--- src/rtl/mcpu_mem_arbiter.sv ---
// mcpu_mem_arbiter: shares the MCPU's single-port synchronous-read RAM
// between instruction fetch (port 0), data load/store (port 1) and the host
// loader (port 2). One access in flight at a time. Reads return two cycles
// after the request is sampled.
module mcpu_mem_arbiter #(
  parameter int WORD_SIZE  = 16,
  parameter int ADDR_WIDTH = 8
) (
  input  logic                    clk,
  input  logic                    reset,
  input  logic [2:0]              req,
  input  logic [2:0]              we,
  input  logic [3*ADDR_WIDTH-1:0] addr,
  input  logic [3*WORD_SIZE-1:0]  wdata,
  output logic [2:0]              gnt,
  output logic [2:0]              rvalid,
  output logic [WORD_SIZE-1:0]    rdata,
  output logic                    busy,
  output logic                    ram_en,
  output logic                    ram_we,
  output logic [ADDR_WIDTH-1:0]   ram_addr,
  output logic [WORD_SIZE-1:0]    ram_wdata,
  input  logic [WORD_SIZE-1:0]    ram_rdata
);

  typedef enum logic [1:0] {
    IDLE  = 2'd0,
    ISSUE = 2'd1,
    RESP  = 2'd2
  } state_t;

  state_t                  state;
  state_t                  state_nxt;

  logic                    win_vld;
  logic [1:0]              win_idx_nxt;
  logic                    sel_we;
  logic [ADDR_WIDTH-1:0]   sel_addr;
  logic [WORD_SIZE-1:0]    sel_wdata;

  // Latched command of the current winner
  logic [1:0]              win_idx_p0;
  logic                    cmd_we_p0;
  logic [ADDR_WIDTH-1:0]   cmd_addr_p0;
  logic [WORD_SIZE-1:0]    cmd_wdata_p0;

  // 1 = port 1 wins a 0/1 tie, 0 = port 0 wins it
  logic                    rr_ptr;

  function automatic logic [2:0] onehot3(input logic [1:0] idx);
    logic [2:0] v;
    v = 3'b000;
    case (idx)
      2'd0:    v = 3'b001;
      2'd1:    v = 3'b010;
      2'd2:    v = 3'b100;
      default: v = 3'b000;
    endcase
    return v;
  endfunction

  // Pick a winner: loader first, then round-robin between fetch and data
  always_comb begin
    win_vld     = ((state == IDLE) || (state == RESP)) && (req != 3'b000);
    win_idx_nxt = 2'd0;
    if (req[2])
      win_idx_nxt = 2'd2;
    else if (req[0] && req[1])
      win_idx_nxt = {1'b0, rr_ptr};
    else if (req[1])
      win_idx_nxt = 2'd1;
    else
      win_idx_nxt = 2'd0;
  end

  // Route the winning port's command fields
  always_comb begin
    sel_we    = we[0];
    sel_addr  = addr[ADDR_WIDTH-1:0];
    sel_wdata = wdata[WORD_SIZE-1:0];
    case (win_idx_nxt)
      2'd1: begin
        sel_we    = we[1];
        sel_addr  = addr[2*ADDR_WIDTH-1:ADDR_WIDTH];
        sel_wdata = wdata[2*WORD_SIZE-1:WORD_SIZE];
      end
      2'd2: begin
        sel_we    = we[2];
        sel_addr  = addr[3*ADDR_WIDTH-1:2*ADDR_WIDTH];
        sel_wdata = wdata[3*WORD_SIZE-1:2*WORD_SIZE];
      end
      default: ;
    endcase
  end

  // State register and control latches; loader wins leave the pointer alone
  always_ff @(posedge clk or negedge reset) begin
    if (!reset) begin
      state      <= IDLE;
      win_idx_p0 <= 2'd0;
      cmd_we_p0  <= 1'b0;
      rr_ptr     <= 1'b1;
    end else begin
      state <= state_nxt;
      if (win_vld) begin
        win_idx_p0 <= win_idx_nxt;
        cmd_we_p0  <= sel_we;
        if (win_idx_nxt != 2'd2)
          rr_ptr <= ~win_idx_nxt[0];
      end
    end
  end

  // Command address/data capture; outputs are gated by state so no reset needed
  always_ff @(posedge clk) begin
    if (win_vld) begin
      cmd_addr_p0  <= sel_addr;
      cmd_wdata_p0 <= sel_wdata;
    end
  end

  // Next-state: writes skip RESP, RESP can chain straight into another ISSUE
  always_comb begin
    state_nxt = IDLE;
    case (state)
      IDLE:    state_nxt = win_vld ? ISSUE : IDLE;
      ISSUE:   state_nxt = cmd_we_p0 ? IDLE : RESP;
      RESP:    state_nxt = win_vld ? ISSUE : IDLE;
      default: state_nxt = IDLE;
    endcase
  end

  // Outputs decoded from state and latched command only
  always_comb begin
    gnt       = 3'b000;
    rvalid    = 3'b000;
    busy      = 1'b0;
    ram_en    = 1'b0;
    ram_we    = 1'b0;
    ram_addr  = '0;
    ram_wdata = '0;
    case (state)
      ISSUE: begin
        gnt       = onehot3(win_idx_p0);
        busy      = 1'b1;
        ram_en    = 1'b1;
        ram_we    = cmd_we_p0;
        ram_addr  = cmd_addr_p0;
        ram_wdata = cmd_wdata_p0;
      end
      RESP: begin
        rvalid = onehot3(win_idx_p0);
        busy   = 1'b1;
      end
      default: ;
    endcase
  end

  assign rdata = ram_rdata;

endmodule

--- config.mk ---
export PLATFORM = asap7
export DESIGN_NAME = mcpu_mem_arbiter
export DESIGN_NICKNAME = d
export VERILOG_FILES = /design/src/rtl/mcpu_mem_arbiter.sv
export SDC_FILE = /design/constraint.sdc
export NUM_CORES = 1
export LEC_CHECK = 0
export BUFFER_PORTS_ARGS = -buffer_cell BUFx2_ASAP7_75t_R
export CORE_ASPECT_RATIO = 0.75
export CORE_MARGIN = 1.5
export CORE_UTILIZATION = 48
export CORNER = WC
export DETAILED_ROUTE_END_ITERATION = 8
export PLACE_DENSITY = 0.92
export SYNTH_ARGS = -nofsm -noshare
export SYNTH_HDL_FRONTEND = slang
export SYNTH_SLANG_ARGS = --single-unit
--- constraint.sdc ---
# times in ps, capacitances in fF
create_clock -name clk -period 360 [get_ports clk]
set_input_delay 18 -clock clk [delete_from_list [all_inputs] [get_ports clk]]
set_output_delay 18 -clock clk [all_outputs]
set_load 1 [all_outputs]
==> impl_metrics.toml, run 1 <==
[run_status]
status = "complete, but fails checks"
violations = "setup timing"

[logic_synthesis]
synth-xor-area-share_pct = 0
synth_cells = 280
synth_cell_types = 22
synthFlopType = "DFFHQNx1"
netlist_top_cells_area = "DFFHQNx1 (19%), OA31x2 (16%), OAI21x1 (8.4%)"
synth_most_common_cell = "BUFx2"
yosysTopAreaCell = "DFFHQNx1"
netlist_area_sq_um = 36.2
ys_top_cells_by_count = "BUFx2 (32), NOR2x1 (27)"
synth_seq_cells = 30
yosys.area_share.simple_pct = 30.1
postSynth.asyncResetShare_pct = 20.0
avgSynthCellArea_sq_um = 0.129
synth-compound-area-share_pct = 32.9
synth-adder-area-share_pct = 0
synth_comb_area_leader = "compound AO/OA/AOI/OAI gates"
synth_warnings = 1
seq_area_frac_synth_pct = 25.6
synth_top_area_share_pct = 19.3

[cts]
clk_latency_ps = 76
h-tree-depth = 2
clock-sinks = 30
cts_root_buffer = "BUFx2"
cts_tree = "built"
cts.clk_slew.worst_paths_ps = 48
cts_buffers = 5
cts.path.max_buffers = 2

[timing]
finalSetupTns_ps = -6.15
period_share_pct = 101
finalHoldViolCount = 0
skew_ps = 7.24
timing.fmax_ghz = 2.75
drv_slew = 0
grt_setup_unrepaired = "yes"
whs_ps = 13.6
worst_slew_pin_slew_ps = 134
maxSlewHeadroom_pct = 58.1
finalCriticalPeriod_ps = 363
fin_ws_ps = -3.04
finalSetupViolations = 3

[die]
coreArea_sq_um = 72.8
pin_count = 145
dieArea_sq_um = 137
rows = 27
chipHeight_um = 10.5
die_w_um = 13.0
initial_core_util_pct = 49.7

[place]
dp_hpwl_um = 728
dp_cells = 421
dpl-instance-area_sq_um = 43.9
gp_congestion = 0.524
port_buffers = 112

[setup_path]
critPathLaunchType = "flip-flop"
critPathMaxStageDelay_ps = 106
cp-end-kind = "output pin"
path_class = "flip-flop to output pin"
worstPathArrival_ps = 345
crit_path_cell_trace = "INVx3 -> NAND2x2 -> BUFx6f -> NOR2x1 -> BUFx2"
crit_family = "flip-flops"
crit_path_top_delay_cell = "DFFASRHQNx1"
crit_fanout = 9
required_ps = 342
path_buf_inv = 3

[grt]
grt_pass1_vias = 3199
grt_pass1_wl_mm = 1.52
grt_max_degree = 31
grt.overflow.total = 0
track_usage_pct = 8.62

[final_layout]
regArea_sq_um = 9.27
final_core_util_pct = 65.3
fin_cells = 461
multi_input_area_sq_um = 22.8
final_area_sq_um = 47.6
diodes = 0
drive_gt1_share_pct = 61.9
finalNetCount = 502
num-fill-cells = 383
area_delta_synth_final_pct = 31.4

[power]
leakage_nw = 537
pwr_density_cell_nw_per_um2 = 7590
peakVddDrop_mv = 2.73

[routing]
drtIter0Drc = 102
via_per_inst = 7.05
vias = 3249
final_antenna_net_count = 0
drc = 0
wl_per_cell_um = 2.15
firstDrtPassIters = 3
routed_wl_um = 989

[hold_path]
min_path_type = "input port to flip-flop"

[run]
max-cap-violations = 0
==> worst register-to-register path, stage by stage, from the launching register on <==
cell and delay (ps):
DFFASRHQNx1 123, NAND2x2 32, BUFx3 52, AND4x1 62, OA31x2 45
==> layer usage <==
| metal | vias up | routed length, um | track usage, % |
|---|---|---|---|
| M7 | - | 0 | 0 |
| M6 | 0 | 2 | 0.284 |
| M5 | 10 | 87 | 4.32 |
| M4 | 103 | 113 | 3.39 |
| M3 | 267 | 461 | 16.9 |
| M2 | 1620 | 325 | 17.4 |
| M1 | 1249 | - | - |
==> cells by family (layout without fill, tap and decap cells) <==
family / after synthesis / count (layout)
simple gates: 116 / 116
compound gates: 80 / 80
buf+inv: 53 / 175
flops: 30 / 30
other cells: 1 / 6
==> registers in the layout, indices dropped and copies added (netlist names) <==
| register | count |
|---|---|
| cmd_addr_p0 | 8 |
| cmd_wdata_p0 | 16 |
| cmd_we_p0 | 1 |
| rr_ptr | 1 |
| state | 2 |
| win_idx_p0 | 2 |
==> final cells by class <==
type	instances	share of cell area (%)
well taps	54	3.31
tie cells	6	0.552
multi-input cells	196	48.0
clock buffers	8	1.87
repair buffers	160	26.0
flip-flops and latches	30	19.5
inverters	7	0.766
==> through the flow <==
| step | setup slack [ps] | power (mW) |
|---|---|---|
| 6_report | -3.04 | 0.361 |
| 5_1_grt | -15.7 | 0.374 |
| 4_1_cts | -5.95 | 0.356 |
| 3_5_place_dp | 34.5 | 0.293 |
| 3_3_place_gp | 37.3 | 0.289 |
| 2_1_floorplan | 44.7 | 0.252 |
==> report_power, final <==
group / internal [mW] / total (mW) / switching (mW)
Clock: 0.0329 / 0.0602 / 0.0272
Combinational: 0.0939 / 0.170 / 0.0753
Sequential: 0.110 / 0.131 / 0.0215
Total: 0.237 / 0.361 / 0.124
==> path summary, 6_finish.rpt <==
check                              endpoint  slack [ps]  cells after the start             start
setup / recovery               ram_wdata[2]          -3                      5          state[0]
hold / removal                       rr_ptr          14                      3            req[2]
setup reg to reg            cmd_wdata_p0[8]          25                      4            rr_ptr
max in group asynchronous            rr_ptr         297                      5             reset
hold reg to reg            cmd_wdata_p0[14]         113                      2  cmd_wdata_p0[14]
min in group asynchronous     win_idx_p0[0]          18                      5             reset
==> timing repair <==
item                                    CTS  global route
hold buffers                             26             4
endpoints found under the setup margin   25            32
setup buffers                             1             1
endpoints found under the hold margin    29             4
resized for setup                         5            16
==> cell usage in the layout, fill, tap and decap left out <==
| cell type | Yosys | routed |
|---|---|---|
| DFFHQNx1 | 24 | 24 |
| NAND2x2 | 2 | 2 |
| NOR3x2 | 1 | 1 |
| BUFx3 | 11 | 16 |
| BUFx5 | 0 | 5 |
| TIEHIx1 | 1 | 6 |
| OR2x2 | 1 | 1 |
| NOR2x1 | 27 | 27 |
| OA211x2 | 25 | 25 |
| BUFx12f | 0 | 1 |
| INVx3 | 0 | 1 |
| AO21x1 | 2 | 2 |
| AND2x2 | 25 | 25 |
| OA31x2 | 26 | 26 |
| INVx1 | 5 | 4 |
| DFFASRHQNx1 | 6 | 6 |
| INVx2 | 2 | 2 |
| OR3x1 | 26 | 26 |
| AND4x1 | 26 | 26 |
| AND2x4 | 1 | 1 |
| OAI21x1 | 26 | 26 |
| BUFx8 | 0 | 3 |
| AO32x1 | 1 | 1 |
| BUFx2 | 32 | 142 |
| AND3x1 | 7 | 7 |
| BUFx6f | 3 | 1 |
Note: power is estimated with default switching activity, not from simulation.
==> run 2: changes to the inputs <==
--- a/config.mk
+++ b/config.mk
@@ -12,6 +12,7 @@
 export CORNER = WC
 export DETAILED_ROUTE_END_ITERATION = 8
 export PLACE_DENSITY = 0.92
+export RECOVER_POWER = 100
 export SYNTH_ARGS = -nofsm -noshare
 export SYNTH_HDL_FRONTEND = slang
 export SYNTH_SLANG_ARGS = --single-unit
==> run 2 against run 1 <==
The run still ends with setup timing unresolved. Critical path depth unchanged. Fmax up 0.15%. Final area about the same. Largest cell class unchanged.
==> impl_metrics.toml, run 2 (synthesis gave the netlist of run 1 again) <==
[grt]
top_usage_layer = "M2"
grt.m3_usage_pct = 16.9
m4_usage_pct = 3.39
grt_max_degree = 31
grt_pass1_wl_mm = 1.52
grt.overflow.total = 0
grt_pass1_vias = 3199
track_usage_pct = 8.62
grtUsagem2_pct = 17.4

[setup_path]
path_class = "flip-flop to output pin"
crit_fanout = 9
rrSetupSlack_ps = 12
cp-end-kind = "output pin"
critPathLaunchType = "flip-flop"
required_ps = 342
worstPathArrival_ps = 344

[cts]
cts_buffers = 5
clk_latency_ps = 76
cts_root_buffer = "BUFx2"
cts.path.max_buffers = 2
cts_tree = "built"
cts.clk_slew.worst_paths_ps = 48
clock-sinks = 30
h-tree-depth = 2

[routing]
firstDrtPassIters = 3
via_per_inst = 7.03
drtIter0Drc = 88
routed_wl_um = 985
wl_per_cell_um = 2.14
final_antenna_net_count = 0
drc = 0
vias = 3239

[timing]
timing.fmax_ghz = 2.76
skew_ps = 7.05
fin_ws_ps = -2.48
period_share_pct = 101
finalSetupTns_ps = -4.90
finalHoldViolCount = 0
finalCriticalPeriod_ps = 362
drv_slew = 0
grt_setup_unrepaired = "yes"
finalSetupViolations = 3
worst_slew_pin_slew_ps = 130
maxSlewHeadroom_pct = 59.5

[power]
peakVddDrop_mv = 2.73
cell_internal_pwr_mw = 0.236
p_clk_share_pct = 16.7
pwr-share-seq_pct = 36.4
power_frac_comb_pct = 46.9
leakage_nw = 536
power.share.switching_pct = 34.3
pwr_density_cell_nw_per_um2 = 7580
power_switching_mw = 0.124

[run]
max-cap-violations = 0

[die]
rows = 27
die_w_um = 13.0
pin_count = 145
coreArea_sq_um = 72.8
initial_core_util_pct = 49.7
dieArea_sq_um = 137
chipHeight_um = 10.5

[final_layout]
finalNetCount = 502
area_delta_synth_final_pct = 31.3
final_common_cell = "BUFx2"
top_register = "cmd_wdata_p0"
reg_top3 = "cmd_wdata_p0: 16 flops, cmd_addr_p0: 8 flops"
largest_register_ffs = 16
drive_gt1_share_pct = 61.9
diodes = 0
most-common-layout-cells = "BUFx2 (143), NOR2x1 (27)"

[run_status]
violations = "setup timing"
status = "complete, but fails checks"

[place]
gp_congestion = 0.524
pre_cts_slack_ps = 34.5
port_buffers = 112
dp_hpwl_um = 728

[hold_path]
min_path_type = "input port to flip-flop"
==> run 2: through the flow <==
step	area [sq um]	total power, mW	hold WS [ps]	cells	utilization, %
floorplan	36.4	0.252	-24.8	285	-
global placement	43.9	0.289	16.8	421	60.3
detailed placement	43.9	0.293	17.9	421	60.3
CTS	46.9	0.356	0.468	456	64.3
global route	47.6	0.374	8.73	461	65.3
finish	47.6	0.361	14.3	461	65.3
==> run 2: cell type report <==
class,count,area [sq um]
multi-input cells,196,22.8
flip-flops and latches,30,9.27
clock buffers,8,0.889
repair buffers,160,12.4
well taps,54,1.57
fillers,384,25.3
tie cells,6,0.262
inverters,7,0.365
==> run 2: critical path: stages, from the launching register on <==
cell and delay, ps:
DFFASRHQNx1 106, INVx3 25, NAND2x2 35, BUFx6f 44
NOR2x1 21, BUFx2 34
==> run 2: per-layer routing <==
metal	up-vias	routed length [um]
M7	-	0
M6	0	2
M5	10	86
M4	103	113
M3	255	460
M2	1622	323
M1	1249	-
==> run 2: worst paths after layout <==
path	from	end	cells after the start
worst max-delay path	state[0]	ram_wdata[2]	5
worst min-delay path	req[2]	rr_ptr	3
worst max register to register	rr_ptr	cmd_wdata_p0[8]	4
worst min register to register	cmd_we_p0	state[1]	1
max in group asynchronous	reset	rr_ptr	5
min in group asynchronous	reset	win_idx_p0[0]	5
==> run 2: repair_timing <==
action,CTS,global route
pin swaps,0,0
setup endpoints to repair,25,32
endpoints found under the hold margin,29,4
hold buffers,26,4
setup buffers,1,1
resized for setup,5,16
==> run 2: power groups by stage <==
stage               sequential, mW  combinational [mW]  clock, mW
global route                 0.133               0.178     0.0633
finish                       0.131               0.169     0.0603
floorplan                    0.133               0.119          0
global placement             0.134               0.155          0
detailed placement           0.135               0.158          0
CTS                          0.131               0.164     0.0603
==> run 3: changes to the inputs <==
--- a/config.mk
+++ b/config.mk
@@ -7,7 +7,6 @@
 export LEC_CHECK = 0
 export BUFFER_PORTS_ARGS = -buffer_cell BUFx2_ASAP7_75t_R
 export CORE_ASPECT_RATIO = 0.75
-export CORE_MARGIN = 1.5
 export CORE_UTILIZATION = 48
 export CORNER = WC
 export DETAILED_ROUTE_END_ITERATION = 8
==> constraint.sdc (replaced) <==
# times in ps, capacitances in fF
create_clock -name clk -period 360 [get_ports clk]
set_input_delay 18 -clock clk [delete_from_list [all_inputs] [get_ports clk]]
set_output_delay 18 -clock clk [all_outputs]
set_load 10 [all_outputs]
==> run 3 against run 2 <==
The flow still finishes with violations (setup timing). Sequential share of layout area fell by 1.2 points. Core utilization grew 4.3 points. Final area rose by 6.7%. Non-clock buffer count increased by 2. Die area is 16% lower. Power is 27% higher. Final cell count increased by 0.43%. Wire length fell by 6.5%. Clock power fell by 28%. Worst hold slack worse by 0.39 ps. Largest power group unchanged. Highest routed layer unchanged.
==> impl_metrics.toml, run 3 (synthesis gave the netlist of run 1 again) <==
[cts]
clock-sinks = 30
cts_root_buffer = "BUFx2"
clk_latency_ps = 78
h-tree-depth = 2
cts_tree = "built"
cts.clk_slew.worst_paths_ps = 51
cts_buffers = 5
cts.path.max_buffers = 2

[setup_path]
crit_fanout = 22
rrSetupSlack_ps = -24
required_ps = 407
rr_endpoint = "cmd_we_p0"
rr_worst_depth = 5
worstPathArrival_ps = 431
path_class = "flip-flop to flip-flop"
cp-end-kind = "flip-flop"
r2r_start = "state[0]"
critPathLaunchType = "flip-flop"

[hold_path]
min_path_type = "input port to async pin"

[timing]
timing.fmax_ghz = 2.60
finalHoldViolCount = 0
grt_setup_unrepaired = "yes"
skew_ps = 9.78
period_share_pct = 107
finalSetupViolations = 52
worst_slew_pin_slew_ps = 161
maxSlewHeadroom_pct = 49.7
finalCriticalPeriod_ps = 384
fin_ws_ps = -24.2
drv_slew = 0

[grt]
track_usage_pct = 9.75
grt.overflow.total = 0
grt_max_degree = 53
grt_pass1_vias = 3138
grt_pass1_wl_mm = 1.45

[place]
dp_hpwl_um = 665
pre_cts_slack_ps = 27.5
gp_congestion = 0.543
dpl-instance-area_sq_um = 43.9
dp_cells = 420
port_buffers = 112

[die]
coreArea_sq_um = 72.8
chipHeight_um = 9.52
die_w_um = 12.0
initial_core_util_pct = 49.7
rows = 27
dieArea_sq_um = 115
pin_count = 145

[final_layout]
multi_input_area_sq_um = 23.8
final_area_sq_um = 50.7
diodes = 0
finalNetCount = 504
num-fill-cells = 357
drive_gt1_share_pct = 66.5
final_common_cell = "BUFx2"
reg_top3 = "cmd_wdata_p0: 16 flops, cmd_addr_p0: 8 flops"
top_register = "cmd_wdata_p0"
final_core_util_pct = 69.6
area_delta_synth_final_pct = 40.1
regArea_sq_um = 9.27
most-common-layout-cells = "BUFx2 (126), BUFx6f (38)"
largest_register_ffs = 16
fin_cells = 463

[power]
pwr_density_cell_nw_per_um2 = 9000
power_mw = 0.456
peakVddDrop_mv = 3.58
leakage_nw = 642

[run_status]
status = "complete, but fails checks"
violations = "setup timing"

[routing]
wl_m4_um = 106
wl_per_cell_um = 1.99
wl_m3_um = 442
via_per_inst = 6.98
firstDrtPassIters = 4
routed_wl_um = 921
drc = 0
vias = 3234
drt-m2-wl_um = 297
drtIter0Drc = 102
final_antenna_net_count = 0

[run]
max-cap-violations = 0
## run 3: changes by cell type in the layout (fill, tap and decap cells not counted), moves of 3 or more
cell | previous run | this run
BUFx6f | 1 | 38
BUFx2 | 143 | 126
NOR2x1 | 27 | 11
NOR2x2 | 0 | 16
BUFx3 | 15 | 3
BUFx5 | 5 | 1
AND3x1 | 7 | 4
AND3x2 | 0 | 3
BUFx8 | 3 | 0
## run 3: timing repair
action | in CTS | in global routing
setup buffers | 3 | 0
hold buffers | 16 | 14
pin swaps | 1 | 0
cloned | 2 | 0
hold endpoints to repair | 19 | 14
gates resized for setup | 108 | 19
endpoints found under the setup margin | 32 | 47
## run 3: layer usage
layer	part of all wire, %	track usage (%)	vias to the layer above
M3	48	19.1	261
M2	32	20.0	1608
M6	0.65	0.388	0
M4	12	3.67	95
M5	7.3	4.65	17
M7	0	0	-
M1	-	-	1253
## run 3: through the flow
stage / setup TNS (ps) / hold slack (ps)
after global placement: 0 / 16.7
after CTS: -447 / 0.0484
final: -760 / 13.9
after global routing: -1389 / 12.4
after detailed placement: 0 / 17.1
after floorplan: 0 / -24.8
## run 3: power by group
group	internal [mW]	switching, mW
sequential	0.110	0.0252
combinational	0.124	0.153
clock	0.0173	0.0262
## run 3: worst max-delay path by stage
stage	from	to	slack (ps)
2_1_floorplan	state[0]	rvalid[0]	3
4_1_cts	state[0]	ram_addr[4]	-18
5_1_grt	state[0]	ram_addr[4]	-38
6_report	state[0]	cmd_we_p0	-24
3_5_place_dp	state[0]	cmd_wdata_p0[10]	27
3_3_place_gp	state[0]	cmd_wdata_p0[10]	33
## run 3: cell type report
cell class	count	area share (%)
Multi-Input combinational cell	196	46.8
Timing Repair Buffer	162	29.4
Sequential cell	30	18.3
Tap cell	54	3.10
Clock buffer	8	1.15
Inverter	7	0.747
Tie cell	6	0.517
## run 3: critical path: stages, from the launching register on
cell and delay, ps:
DFFASRHQNx1 114, INVx3 26, BUFx2 33, BUFx2 87, OR3x1 49, OA31x2 39
